[src/rtl/display_buttons_pkg.sv]
// Shared types and default constants for the display-board button scanner.
//   buttonsT     : named view of the 16-bit button word (MSB first).
//   scan_state_t : scan sequencer states.
//   *_DEF        : default values for the scanner parameters.
package display_buttons_pkg;

  localparam int unsigned CLK_DIV_DEF        = 25;
  localparam int unsigned N_BITS_DEF         = 16;
  localparam int unsigned DEBOUNCE_SCANS_DEF = 3;

  // Field order matches the shift-register chain, first-shifted bit at the MSB
  typedef struct packed {
    logic diall_click;
    logic dialr_click;
    logic nav_l;
    logic nav_u;
    logic nav_r;
    logic nav_d;
    logic button_x;
    logic button_y;
    logic button_b;
    logic button_a;
    logic spare0;
    logic touch_irq;
    logic spare1;
    logic spare2;
    logic nav_click;
    logic temperature_alarm;
  } buttonsT;

  typedef enum logic [1:0] {
    LOAD = 2'd0,
    LOW  = 2'd1,
    HIGH = 2'd2,
    DONE = 2'd3
  } scan_state_t;

endpackage

[src/rtl/display_buttons_scan_debounce.sv]
// Per-bit debounce counters for the button scanner (module buttons_debounce).
// Only instantiated when BUTTONS_DEBOUNCE_EN is defined.
//   clk, reset_n  : clock, async active-low reset
//   commit        : one-clk strobe at the end of a scan
//   sample        : active-high button word from the finished scan
//   buttons_cur   : currently presented button word
//   buttons_nxt_c : button word to present after this commit (combinational)
module buttons_debounce
  import display_buttons_pkg::*;
#(
  parameter int unsigned N_BITS         = N_BITS_DEF,
  parameter int unsigned DEBOUNCE_SCANS = DEBOUNCE_SCANS_DEF
) (
  input  logic              clk,
  input  logic              reset_n,
  input  logic              commit,
  input  logic [N_BITS-1:0] sample,
  input  logic [N_BITS-1:0] buttons_cur,
  output logic [N_BITS-1:0] buttons_nxt_c
);

  localparam int unsigned CW = $clog2(DEBOUNCE_SCANS + 1);

  logic [CW-1:0] cnt_q [N_BITS];
  logic [CW-1:0] cnt_d [N_BITS];

  // A bit flips on the DEBOUNCE_SCANS-th consecutive disagreeing scan; the
  // counter is cleared at that point so it never exceeds DEBOUNCE_SCANS-1.
  always_comb begin
    buttons_nxt_c = buttons_cur;
    cnt_d         = cnt_q;
    if (commit) begin
      for (int i = 0; i < int'(N_BITS); i++) begin
        if (sample[i] == buttons_cur[i]) begin
          cnt_d[i] = '0;
        end else if (cnt_q[i] == CW'(DEBOUNCE_SCANS - 1)) begin
          buttons_nxt_c[i] = sample[i];
          cnt_d[i]         = '0;
        end else begin
          cnt_d[i] = cnt_q[i] + CW'(1);
        end
      end
    end
  end

  always_ff @(posedge clk or negedge reset_n) begin
    if (!reset_n) begin
      for (int i = 0; i < int'(N_BITS); i++) cnt_q[i] <= '0;
    end else begin
      cnt_q <= cnt_d;
    end
  end

endmodule

[src/rtl/display_buttons_scan.sv]
// Serial reader for the display board's PISO button shift register.
// Loads the register, clocks out N_BITS bits, synchronises them and presents
// an active-high button word once per scan.
// Optional feature macro: BUTTONS_DEBOUNCE_EN (per-bit debounce counters).
//   clk, reset_n    : system clock, async active-low reset
//   shift_in        : serial data from the register (raw bits active-low)
//   shift_loadn     : parallel load to the register, active-low
//   shift_clk       : shift clock to the register
//   buttons         : button word, 1 = pressed, first-shifted bit at MSB
//   buttons_valid   : one-clk pulse per completed scan
//   buttons_changed : one-clk pulse with buttons_valid when buttons changed
module display_buttons_scan
  import display_buttons_pkg::*;
#(
  parameter int unsigned CLK_DIV        = CLK_DIV_DEF,
  parameter int unsigned N_BITS         = N_BITS_DEF,
  parameter int unsigned DEBOUNCE_SCANS = DEBOUNCE_SCANS_DEF
) (
  input  logic              clk,
  input  logic              reset_n,
  input  logic              shift_in,
  output logic              shift_loadn,
  output logic              shift_clk,
  output logic [N_BITS-1:0] buttons,
  output logic              buttons_valid,
  output logic              buttons_changed
);

  localparam int unsigned CNT_W = $clog2(CLK_DIV);
  localparam int unsigned IDX_W = (N_BITS > 1) ? $clog2(N_BITS) : 1;

  // Elaboration-time parameter legality
  if (CLK_DIV < 4) begin : g_bad_clk_div
    $error("CLK_DIV must be at least 4");
  end
  if (DEBOUNCE_SCANS < 1) begin : g_bad_debounce
    $error("DEBOUNCE_SCANS must be at least 1");
  end

  logic [1:0]        sync_q, sync_d;
  logic [CNT_W-1:0]  cnt_q, cnt_d;
  logic              tick_c;
  scan_state_t       state_q, state_d;
  logic [IDX_W-1:0]  idx_q, idx_d;
  logic [N_BITS-1:0] shift_q, shift_d;
  logic              commit_c;
  logic [N_BITS-1:0] sample_c;
  logic [N_BITS-1:0] buttons_nxt_c;

  logic              shift_loadn_q, shift_loadn_d;
  logic              shift_clk_q, shift_clk_d;
  logic [N_BITS-1:0] buttons_q, buttons_d;
  logic              buttons_valid_q, buttons_valid_d;
  logic              buttons_changed_q, buttons_changed_d;

  // Two-flop synchroniser on the serial input
  assign sync_d = {sync_q[0], shift_in};

  // Tick divider: one tick per shift-clock half-period
  assign tick_c = (cnt_q == CNT_W'(CLK_DIV - 1));
  assign cnt_d  = tick_c ? '0 : cnt_q + CNT_W'(1);

  always_ff @(posedge clk or negedge reset_n) begin
    if (!reset_n) begin
      sync_q <= '0;
      cnt_q  <= '0;
    end else begin
      sync_q <= sync_d;
      cnt_q  <= cnt_d;
    end
  end

  // FSM state register (with bit index and captured word)
  always_ff @(posedge clk or negedge reset_n) begin
    if (!reset_n) begin
      state_q <= LOAD;
      idx_q   <= IDX_W'(N_BITS - 1);
      shift_q <= '0;
    end else begin
      state_q <= state_d;
      idx_q   <= idx_d;
      shift_q <= shift_d;
    end
  end

  // FSM next state; data is captured on the last clk of each LOW phase
  always_comb begin
    state_d = state_q;
    idx_d   = idx_q;
    shift_d = shift_q;
    if (tick_c) begin
      case (state_q)
        LOAD: begin
          state_d = LOW;
          idx_d   = IDX_W'(N_BITS - 1);
        end
        LOW: begin
          shift_d[idx_q] = sync_q[1];
          state_d        = (idx_q == '0) ? DONE : HIGH;
        end
        HIGH: begin
          idx_d   = idx_q - IDX_W'(1);
          state_d = LOW;
        end
        DONE:    state_d = LOAD;
        default: state_d = LOAD;
      endcase
    end
  end

  assign commit_c = tick_c && (state_q == DONE);
  assign sample_c = ~shift_q;

`ifdef BUTTONS_DEBOUNCE_EN
  buttons_debounce #(
    .N_BITS         (N_BITS),
    .DEBOUNCE_SCANS (DEBOUNCE_SCANS)
  ) u_debounce (
    .clk           (clk),
    .reset_n       (reset_n),
    .commit        (commit_c),
    .sample        (sample_c),
    .buttons_cur   (buttons_q),
    .buttons_nxt_c (buttons_nxt_c)
  );
`else
  assign buttons_nxt_c = sample_c;
`endif

  // FSM outputs, decoded from the next state so the pins change with it
  always_comb begin
    shift_loadn_d     = (state_d != LOAD);
    shift_clk_d       = (state_d == HIGH);
    buttons_valid_d   = commit_c;
    buttons_d         = buttons_q;
    buttons_changed_d = 1'b0;
    if (commit_c) begin
      buttons_d         = buttons_nxt_c;
      buttons_changed_d = (buttons_nxt_c != buttons_q);
    end
  end

  always_ff @(posedge clk or negedge reset_n) begin
    if (!reset_n) begin
      shift_loadn_q     <= 1'b1;
      shift_clk_q       <= 1'b0;
      buttons_q         <= '0;
      buttons_valid_q   <= 1'b0;
      buttons_changed_q <= 1'b0;
    end else begin
      shift_loadn_q     <= shift_loadn_d;
      shift_clk_q       <= shift_clk_d;
      buttons_q         <= buttons_d;
      buttons_valid_q   <= buttons_valid_d;
      buttons_changed_q <= buttons_changed_d;
    end
  end

  assign shift_loadn     = shift_loadn_q;
  assign shift_clk       = shift_clk_q;
  assign buttons         = buttons_q;
  assign buttons_valid   = buttons_valid_q;
  assign buttons_changed = buttons_changed_q;

endmodule

[config.mk]
export PLATFORM = ihp-sg13g2
export DESIGN_NAME = display_buttons_scan
export DESIGN_NICKNAME = d
export VERILOG_FILES = /design/src/rtl/display_buttons_pkg.sv /design/src/rtl/display_buttons_scan_debounce.sv /design/src/rtl/display_buttons_scan.sv
export SDC_FILE = /design/constraint.sdc
export NUM_CORES = 1
export LEC_CHECK = 0
export BUFFER_PORTS_ARGS = -buffer_cell sg13g2_buf_1
export CORE_ASPECT_RATIO = 1.1
export CORE_MARGIN = 22
export CORE_UTILIZATION = 48
export DETAILED_ROUTE_END_ITERATION = 10
export PLACE_DENSITY = 0.69
export SYNTH_ARGS = -nofsm -noshare
export SYNTH_HDL_FRONTEND = slang
export SYNTH_SLANG_ARGS = --single-unit
[constraint.sdc]
create_clock -name clk -period 2.8 [get_ports clk]
set_input_delay 0.84 -clock clk [delete_from_list [all_inputs] [get_ports clk]]
set_output_delay 0.84 -clock clk [all_outputs]
set_load 0.005 [all_outputs]
=== Yosys cells after proc, flatten, opt, wreduce, memory -nomap -nowiden ===
Cells that the tools add are included.

* Register bits: 49
* Logic and storage cells: 39
* Output and inout bits: 20

* Equality and inequality tests: 6
* $add $sub $neg: 2
* Magnitude comparators: 2
* Multiplexer cells: 9
* Reductions and logical operators: 9
* Bitwise logic cells: 1

{| class="wikitable"
|+ Operators with widths
! kind !! count
|-
| bitwise mux 16 bit || 1
|-
| inequality test 16 bit || 1
|-
| inverter 16 bit || 1
|-
| one-hot mux 4 bit (2 select lines) || 1
|-
| == test 2 bit (second input constant) || 3
|-
| one-hot mux 2 bit (3 select lines) || 1
|-
| adder 5 x 1 -> 5 bit (second input constant) || 1
|-
| == test 5 bit (second input constant) || 1
|-
| < comparator 4 x 5 -> 1 bit (second input constant) || 1
|-
| 2-to-1 mux 5 bit || 1
|-
| demux 1 bit (select 4 bit) || 1
|-
| >= comparator 4 x 1 -> 1 bit (second input constant) || 1
|-
| logical NOT 4 bit || 1
|-
| AND reduction 2 bit || 2
|-
| nonzero test 2 bit || 2
|-
| subtractor 4 x 1 -> 4 bit (second input constant) || 1
|-
| 2-to-1 mux 1 bit || 3
|-
| == test 2 x 1 -> 1 bit (second input constant) || 1
|-
| logical AND 1 bit || 2
|-
| logical NOT 2 bit || 1
|-
| 2-to-1 mux 2 bit || 1
|-
| OR reduction 2 bit || 1
|}

=== Longest topological paths before layout ===
Gate-level depths: netlist of run 1.

* Depth after elaboration: 5
* Depth in mapped cells: 7

=== Worst setup path after synthesis of run 1 ===
Ideal clock, no wire load.

* Path kind: flip-flop to flip-flop
* Start: register cnt_q[3]
* End: register shift_q[14]
* Arrival time: 0.941 ns
* Data required time: 2.678 ns
* Library setup time: 0.122 ns
* Period minus slack after synthesis: 1.064 ns
* Cell stages (with the launch flop): 7
* Buffers on the path: 2
* Path slack: 1.736 ns
* Path through: dfrbpq_1 -> nor2b_2 -> nand4_1 -> buf_4 -> buf_8 -> nor4_2 -> mux2_1

* Longest elaborated chain between the ends: 2

{| class="wikitable"
|+ RTL lines
! element !! line !! text
|-
| from (decl) || display_buttons_scan.sv:41 || <nowiki>logic [CNT_W-1:0] cnt_q, cnt_d;</nowiki>
|-
| from (signal assigned) || display_buttons_scan.sv:69 || <nowiki>cnt_q <= cnt_d;</nowiki>
|-
| == test 5 bit || display_buttons_scan.sv:60 || <nowiki>assign tick_c = (cnt_q == CNT_W'(CLK_DIV - 1));</nowiki>
|-
| AND reduction 2 bit (no source line) || n/a ||
|-
| to (signal assigned) || display_buttons_scan.sv:82 || <nowiki>shift_q <= shift_d;</nowiki>
|-
| to (decl) || display_buttons_scan.sv:45 || <nowiki>logic [N_BITS-1:0] shift_q, shift_d;</nowiki>
|}

Every way passes these cells.
A chain may end at the register's enable or synchronous reset.

=== Final worst setup path of run 1 ===
* Start: register cnt_q[3]
* End: register shift_q[7]

The elaborated chain is that of the path after synthesis.

==> flow_metrics.tcl, run 1 <==
set metrics [dict create \
    drc 0 \
    syn-cell-area_um2 4090 \
    cts_max_path_buffers 2 \
    ios 23 \
    hold_viol 0 \
    grt_usage_pct 4.66 \
    hp-class "reg -> reg" \
    irDropWorstVdd_v 0.00353 \
    cts-htree-levels 3 \
    first_pass_iters 4 \
    slew_violations 0 \
    post_cts_resized 0 \
    routabilityCongestion 0.490 \
    clk_latency_ns 0.23 \
    clk_pin_slew_ns 0.05 \
    p_per_area_nw_per_um2 278 \
    core_um2 8300 \
    cp-end-kind "flop" \
    drive_gt1_share_pct 6.05 \
    taps 0 \
    fin_crit_ns 1.50 \
    synth_area_per_cell_um2 20.3 \
    relSlewSlack_pct 85.3 \
    drv_fanout 0 \
    seq_area_frac_synth_pct 58.7 \
    fin_setup_tns_ns 0 \
    cts_setup_buffers 0 \
    first_iter_violations 44 \
    worstSetupStartpointType "flop" \
    maxCapViolCount 0 \
    grt_max_degree 9 \
    vias_per_cell 5.96 \
    vias 1478 \
    worstPathArrival_ns 1.63 \
    drt_wl_total_um 5830 \
    cts_tree "built" \
    nNetsFinal 246 \
    grt_pass1_vias 1564 \
    path_class "reg -> reg" \
    die_y_um 141 \
    fin_skew_ns 0.00510 \
    root_buffer "buf_4" \
    rows 25 \
    start_util_pct 49.3 \
    die_w_um 132 \
    synth_seq_cells 49 \
    cts_buffers 9 \
    syn_inst 202 \
    status "finished clean" \
    grt_first_pass_wirelength_um 9590 \
    yosys_warnings 1 \
    syn-num-nets 205 \
    die_area_um2 18600 \
    io_buffers 22 \
    dp_hpwl_um 4470 \
    gr-total-overflow 0 \
    ctsHoldBuffers 0 \
    cp_max_fo 8 \
    wl_per_cell_um 23.5 \
    synth_cell_types 24 \
    antenna_found_initial 0 \
    diodes 0 \
    antenna_left 0 \
    worstPathRequired_ns 2.92 \
    fin_crit_sh_pct 53.7 \
    setup_viol 0 \
    total_power_uw 1230 \
    nFillCells 472 \
    syn2layout_area_growth_pct 7.72 \
    worst_pin_slew_ns 0.368 \
    place_area_um2 4240 \
    p_leak_uw 0.260 \
    grt_setup_unrepaired "false" \
    fin_area_um2 4410 \
    clock_sinks 49 \
    fmax_mhz 665 \
]
[worst paths after layout]
path / from / endpoint / slack (ns) / depth (start not counted)
max in group asynchronous: reset_n / buttons[1] / 1.40 / 3
worst max-delay path: cnt_q[3] / shift_q[7] / 1.30 / 5
worst min register to register: sync_q[0] / sync_q[1] / 0.20 / 0
worst min-delay path: sync_q[0] / sync_q[1] / 0.20 / 0
min in group asynchronous: reset_n / sync_q[0] / 0.87 / 1
worst max register to register: cnt_q[3] / shift_q[7] / 1.30 / 5
[cells by family (layout without fill, tap and decap cells)]
family,Yosys count,after routing,synth area share (%)
xor gates and xnor gates,19,19,6.74
and+or+nand+nor,73,73,16.7
muxes,16,16,7.10
AOI/OAI and AO/OA,29,29,6.43
DFF,49,49,58.7
buffers and inverters,16,62,4.35
[state kept, by name, indices dropped and copies added (netlist names)]
register and cells:
shift_loadn 1, buttons 16, idx_q 4, shift_q 16
state_q 2, cnt_q 5, sync_q 2, shift_clk 1
buttons_changed 1, buttons_valid 1
[final cells by class]
cell class,instances,area (um2),area share [%]
Multi-Input combinational cell,137,1510,34.3
Timing Repair Buffer,41,298,6.75
Sequential cell,49,2400,54.5
Clock inverter,7,38.1,0.865
Inverter,5,27.2,0.618
Clock buffer,9,131,2.96
[through the flow]
stage / utilization [%] / cells / worst slack, ns / hold slack, ns
floorplan: - / 202 / 1.74 / 0.184
CTS: 53.1 / 248 / 1.29 / 0.200
global route: 53.1 / 248 / 1.20 / 0.207
finish: 53.1 / 248 / 1.30 / 0.198
detailed placement: 51.1 / 232 / 1.12 / 0.186
global placement: 51.1 / 232 / 1.17 / 0.188
[synthesized netlist by cell type]
master	count	area, um2
nor2_2	1	10.9
and4_2	2	32.7
buf_4	3	43.5
nand3_1	2	18.1
and2_1	3	27.2
buf_1	5	36.3
xnor2_1	2	29.0
nor2b_1	2	18.1
or2_1	5	45.4
nor2b_2	1	12.7
o21ai_1	25	227
nor2_1	4	29.0
mux2_1	16	290
nand2_1	23	167
dfrbpq_1	49	2400
nor3_1	10	90.7
nor4_1	6	65.3
nand4_1	8	87.1
a21oi_1	4	36.3
xor2_1	17	247
nand2b_1	4	36.3
buf_8	3	70.8
inv_1	5	27.2
nor4_2	2	43.5
[placed cells by master, fill, tap and decap left out]
cell      synthesis  routed
buf_4             3       9
nand3_1           2       2
mux2_1           16      16
nand4_1           8       8
or2_1             5       5
nor3_1           10      10
nor2b_1           2       2
inv_1             5      12
dfrbpq_1         49      49
xnor2_1           2       2
nand2_1          23      23
nand2b_1          4       4
nor2_2            1       1
nor2_1            4       4
o21ai_1          25      25
nor4_2            2       2
xor2_1           17      17
buf_1             5      41
and2_1            3       3
nor4_1            6       6
and4_2            2       2
nor2b_2           1       1
a21oi_1           4       4
[routing by layer]
metal   vias to the layer above  wire length [um]  track usage [%]
Metal5                        -                 0                0
Metal1                      820                 -                -
Metal2                      642              3360             12.0
Metal4                        0                52                0
Metal3                       16              2420             7.26
[worst max-delay path, cell delays in order (launching register included)]
cell,delay (ns)
dfrbpq_1,0.23
nor2b_2,0.18
nand4_1,0.36
buf_1,0.23
nor4_1,0.20
mux2_1,0.20
[report_power, final]
group / switching (uW) / internal, uW
clock: 149 / 126
sequential: 0.482 / 939
combinational: 10.2 / 2.81
No activity file was read; power rests on OpenSTA's default activity.
==> run 2: changes to the inputs <==
--- a/config.mk
+++ b/config.mk
@@ -5,6 +5,7 @@
 export SDC_FILE = /design/constraint.sdc
 export NUM_CORES = 1
 export LEC_CHECK = 0
+export ABC_AREA = 1
 export BUFFER_PORTS_ARGS = -buffer_cell sg13g2_buf_1
 export CORE_ASPECT_RATIO = 1.1
 export CORE_MARGIN = 22
==> constraint.sdc (replaced) <==
create_clock -name clk -period 1.45 [get_ports clk]
set_input_delay 0.435 -clock clk [delete_from_list [all_inputs] [get_ports clk]]
set_output_delay 0.435 -clock clk [all_outputs]
set_load 0.005 [all_outputs]
==> run 2 against run 1 <==
Clock skew down 0.0019 ns. Global-route usage grew 0.33 points. Cell area rose by 5.0%. Routed wire length increased by 9.4%. Combinational power up 110%. Non-clock buffer count grew 1. Clock-buffer cell count unchanged. Critical path depth increased by 2. Sequential power rose by 93%.
==> flow_metrics.tcl, run 2 <==
set metrics [dict create \
    status "finished clean" \
    cts_tree "built" \
    syn_inst 263 \
    cts_max_path_buffers 2 \
    synthFlopType "dfrbpq_1" \
    grt_first_pass_wirelength_um 10600 \
    synth_compound_area_share_pct 7.08 \
    setup_viol 0 \
    relSlewSlack_pct 87.5 \
    top_layer "Metal4" \
    first_pass_iters 4 \
    cts_buffers 9 \
    worstPathArrival_ns 1.23 \
    power.switching_uw 313 \
    routabilityCongestion 0.473 \
    fin_ws_ns 0.324 \
    syn2layout_area_growth_pct 9.35 \
    cts-htree-levels 3 \
    hp-class "reg -> reg" \
    fmax_mhz 888 \
    antenna_left 0 \
    taps 0 \
    final_common_cell "nand2_1" \
    slew_violations 0 \
    synth_most_common_cell "nand2_1" \
    synth_area_per_cell_um2 16.1 \
    fin_crit_sh_pct 77.6 \
    nNetsFinal 310 \
    grt_setup_unrepaired "false" \
    core_um2 8440 \
    maxCapViolCount 0 \
    start_util_pct 50.2 \
    dp_hpwl_um 4950 \
    syn-num-nets 266 \
    final_core_util_pct 54.8 \
    io_buffers 22 \
    synth-xor-area-share_pct 2.40 \
    gr-total-overflow 0 \
    synth_mux_area_share_pct 0 \
    final_cells 312 \
    yosys_warnings 1 \
    first_iter_violations 89 \
    rows 25 \
    synth_top_cell_area_share_pct 56.7 \
    worstPathRequired_ns 1.56 \
    wl_per_cell_um 20.5 \
    synth_cell_types 22 \
    p_leak_uw 0.255 \
    rr_startpoint "cnt_q[4]" \
    irDropWorstVdd_v 0.00696 \
    wl_metal2_um 3350 \
    startpoint "cnt_q[4]" \
    dpl.cell_count 296 \
    wl_metal4_um 193 \
    combPwrFrac_pct 1.2 \
    hold_viol 0 \
    vias_per_cell 5.83 \
    diodes 0 \
    die_y_um 142 \
    vias 1820 \
    path_class "reg -> reg" \
    die_w_um 134 \
    drt_wl_total_um 6380 \
    cellInternalPower_uw 2060 \
    grt_usage_pct 4.99 \
    cp_max_fo 8 \
    switching_share_pct 13.2 \
    synth-simple-area-share_pct 28.8 \
    seqPwrFrac_pct 76.4 \
    cts_setup_buffers 0 \
    p_per_area_nw_per_um2 514 \
    post_cts_resized 0 \
    worst_pin_slew_ns 0.312 \
    setup.worst_path.end "buttons[0]" \
    synth_area_leaders "dfrbpq_1, nand2_1, nor2_1" \
    mostFrequentLayoutCells "nand2_1, dfrbpq_1, buf_1, nor2_1, inv_1" \
    root_buffer "buf_4" \
    pre_cts_ws_ns 0.325 \
    worstSetupStartpointType "flop" \
    rr_worst_depth 7 \
    grt_pass1_vias 1832 \
    clkPwrFrac_pct 22.5 \
    fin_setup_tns_ns 0 \
    fin_skew_ns 0.00321 \
    ctsHoldBuffers 0 \
    fin_crit_ns 1.13 \
    route.metal3.wl_um 2840 \
    synth_comb_area_leader "simple AND/OR/NAND/NOR gates" \
    drv_fanout 0 \
    synth_area_leader_cell "dfrbpq_1" \
    cp-end-kind "flop" \
    seq_area_frac_synth_pct 56.7 \
    clk_latency_ns 0.23 \
    antenna_found_initial 0 \
    grt_max_degree 9 \
    yosys-top-cells-count "nand2_1, dfrbpq_1, nor2_1" \
    ios 23 \
    drc 0 \
    die_area_um2 19000 \
    clock_sinks 49 \
    r2r_slack_ns 0.32 \
    timing.rr.end "buttons[0]" \
    synth_seq_cells 49 \
    clk_pin_slew_ns 0.05 \
    drive_gt1_share_pct 8.01 \
    syn-cell-area_um2 4230 \
]
[run 2: changes by cell type after synthesis, moves of 6 or more]
cell,delta
nand4_1,+7
nand3_1,+18
nor2_1,+30
nor4_1,-6
a21oi_1,+19
nor3_1,-7
o21ai_1,-15
mux2_1,-16
inv_1,+13
xor2_1,-13
nand2_1,+33
[run 2: cell families (layout without fill, tap and decap cells)]
family | Yosys count | in the layout
compound gates | 33 | 33
buf+inv | 30 | 79
simple gates | 144 | 144
flops | 49 | 49
xor+xnor | 7 | 7
[run 2: worst min-delay path by stage]
| stage | slack (ns) | endpoint | startpoint | cells after the start |
|---|---|---|---|---|
| 6_report | 0.20 | sync_q[1] | sync_q[0] | 0 |
| 5_1_grt | 0.20 | sync_q[1] | sync_q[0] | 0 |
| 4_1_cts | 0.20 | sync_q[1] | sync_q[0] | 0 |
| 3_5_place_dp | 0.19 | sync_q[1] | sync_q[0] | 0 |
| 3_3_place_gp | 0.18 | sync_q[1] | sync_q[0] | 0 |
| 2_1_floorplan | 0.18 | sync_q[1] | sync_q[0] | 0 |
[run 2: per-stage QoR]
step	cell area [um2]	hold slack, ns	power (uW)
CTS	4630	0.200	2400
global route	4630	0.203	2430
detailed placement	4460	0.187	1870
floorplan	4230	0.184	1840
finish	4630	0.198	2380
global placement	4460	0.184	1870
[run 2: critical path, stage by stage, from the launching register on]
cell,delay [ns]
dfrbpq_1,0.22
nand2_1,0.08
nor2b_2,0.07
nand2_2,0.12
nor2_2,0.19
buf_1,0.20
nor2_1,0.06
a21oi_1,0.06
[run 2: layout make-up]
type	count	area, um2
inverters	21	123
repair buffers	42	314
clock inverters	7	38.1
multi-input cells	184	1620
flip-flops and latches	49	2400
fillers	470	3810
clock buffers	9	131
[run 2: power by group through the flow]
stage          clock network, uW  registers [uW]  logic, uW
2_1_floorplan                  0            1840       2.92
3_3_place_gp                   0            1840       28.5
3_5_place_dp                   0            1840       28.7
4_1_cts                      555            1810       28.8
5_1_grt                      590            1810       31.4
6_report                     534            1810       27.9
[run 2: per-layer routing]
| metal | GRT usage [%] | vias up |
|---|---|---|
| Metal3 | 8.00 | 26 |
| Metal5 | 0 | - |
| Metal1 | - | 998 |
| Metal4 | 0.203 | 0 |
| Metal2 | 12.4 | 796 |
==> run 3: changes to the inputs <==
--- a/config.mk
+++ b/config.mk
@@ -5,7 +5,7 @@
 export SDC_FILE = /design/constraint.sdc
 export NUM_CORES = 1
 export LEC_CHECK = 0
-export ABC_AREA = 1
+export ABC_AREA = 0
 export BUFFER_PORTS_ARGS = -buffer_cell sg13g2_buf_1
 export CORE_ASPECT_RATIO = 1.1
 export CORE_MARGIN = 22
==> constraint.sdc (replaced) <==
create_clock -name clk -period 1.1 [get_ports clk]
set_input_delay 0.33 -clock clk [delete_from_list [all_inputs] [get_ports clk]]
set_output_delay 0.33 -clock clk [all_outputs]
set_load 0.005 [all_outputs]
==> run 3 against run 2 <==
Clock-buffer cell count is the same. Critical path type unchanged. Final cell count decreased by 15%. Die area shrank 2.3%. Sequential power up 32%. Cell area is 1.3% higher.
==> flow_metrics.tcl, run 3 (synthesis results as in run 1) <==
set metrics [dict create \
    ctsHoldBuffers 0 \
    antenna_left 0 \
    fin_crit_ns 1.06 \
    mostFrequentLayoutCells "dfrbpq_1, buf_1, o21ai_1, nand2_1, xor2_1" \
    rows 25 \
    final_core_util_pct 56.5 \
    clk_pin_slew_ns 0.05 \
    clk_latency_ns 0.23 \
    dp_hpwl_um 4710 \
    cts-htree-levels 3 \
    vias 1566 \
    p_per_area_nw_per_um2 671 \
    crit_chain "nor2b_2 > nand4_1 > buf_4 > buf_1 > nor3_2 > mux2_1" \
    total_power_uw 3140 \
    cts_tree "built" \
    whs_path_depth 1 \
    cp_max_fo 8 \
    routabilityCongestion 0.492 \
    drt_wl_total_um 6120 \
    core_um2 8300 \
    place_area_um2 4450 \
    diodes 0 \
    hp-class "in -> reg" \
    syn2layout_area_growth_pct 14.5 \
    wl_per_cell_um 23.1 \
    fin_crit_sh_pct 96.2 \
    fmax_mhz 945 \
    cpMaxStageDelayCell "dfrbpq_1" \
    path_class "reg -> reg" \
    drive_gt1_share_pct 14.7 \
    die_y_um 141 \
    io_buffers 22 \
    fin_area_um2 4690 \
    worstSetupStartpointType "flop" \
    grt_pass1_vias 1615 \
    die_area_um2 18600 \
    wl_metal4_um 65 \
    rr_worst_depth 6 \
    status "finished clean" \
    nFillCells 441 \
    grt_first_pass_wirelength_um 9860 \
    fin_skew_ns 0.00545 \
    first_iter_violations 48 \
    final_common_cell "dfrbpq_1" \
    antenna_found_initial 0 \
    cts_max_path_buffers 2 \
    start_util_pct 49.3 \
    die_w_um 132 \
    clock_sinks 49 \
    irDropWorstVdd_v 0.00412 \
    route.metal3.wl_um 2560 \
    drc 0 \
    slew_violations 0 \
    grt_max_degree 9 \
    taps 0 \
    p_leak_uw 0.253 \
    vias_per_cell 5.91 \
    grt_usage_pct 4.79 \
    ios 23 \
    setup_viol 0 \
    root_buffer "buf_4" \
    worst_pin_slew_ns 0.211 \
    fin_setup_tns_ns 0 \
    relSlewSlack_pct 91.6 \
    cts_buffers 9 \
    cp-end-kind "flop" \
    hold_viol 0 \
    nNetsFinal 263 \
    drv_fanout 0 \
    worstPathRequired_ns 1.23 \
    crit_path_max_incr_delay_ns 0.18 \
    maxCapViolCount 0 \
    grt_setup_unrepaired "true" \
    worstPathArrival_ns 1.18 \
    wl_metal2_um 3490 \
    gr-total-overflow 0 \
    first_pass_iters 4 \
]
## run 3: cell count changes in the layout (fill, tap and decap cells not counted), sizes merged, moves of 15 or more
cell   change
nand2     -34
nor2      -33
a21oi     -19
nand3     -18
buf       +16
inv       -16
mux2      +16
o21ai     +15
## run 3: cell type report
type,instances,area (um2),share of cell area [%]
Clock buffer,9,131,2.79
Clock inverter,7,38.1,0.813
Inverter,5,27.2,0.581
Multi-Input combinational cell,137,1550,33.0
Sequential cell,49,2400,51.2
Timing Repair Buffer,58,544,11.6
## run 3: worst paths after layout
| kind | to | slack (ns) | start |
|---|---|---|---|
| hold / removal | sync_q[0] | 0.17 | shift_in |
| hold reg to reg | sync_q[1] | 0.20 | sync_q[0] |
| setup reg to reg | shift_q[1] | 0.04 | state_q[0] |
| max in group asynchronous | shift_q[3] | 0.49 | reset_n |
| min in group asynchronous | buttons[7] | 0.37 | reset_n |
| setup / recovery | shift_q[1] | 0.04 | state_q[0] |
## run 3: power breakdown
part / internal [uW] / switching, uW
combinational: 12.1 / 27.5
clock: 320 / 393
sequential: 2390 / 1.29
## run 3: what timing repair did
item	4_1_cts	5_1_grt
setup buffers	1	1
pin swaps	1	4
endpoints found under the setup margin	2	26
cloned	0	0
gates resized for setup	0	9
## run 3: through the flow
step	worst slack (ns)	hold slack [ns]	cells
2_1_floorplan	0.0364	0.184	202
3_3_place_gp	0.0353	0.188	247
3_5_place_dp	0.0167	0.188	247
4_1_cts	0.00629	0.168	264
5_1_grt	-0.00829	0.147	265
6_report	0.0418	0.175	265
## run 3: routing by layer
metal | GRT usage (%) | vias to the layer above | part of all wire [%]
Metal1 | - | 856 | -
Metal2 | 12.4 | 696 | 57
Metal3 | 7.41 | 14 | 42
Metal4 | 0 | 0 | 1.1
Metal5 | 0 | - | 0
## run 3: worst max-delay path, delay by kind of cell, from the launching register on
family	cells	cell delay (ns)
multiplexers	1	0.17
AND/OR/NAND/NOR	3	0.35
flip-flops	1	0.18
buffers and inverters	2	0.25
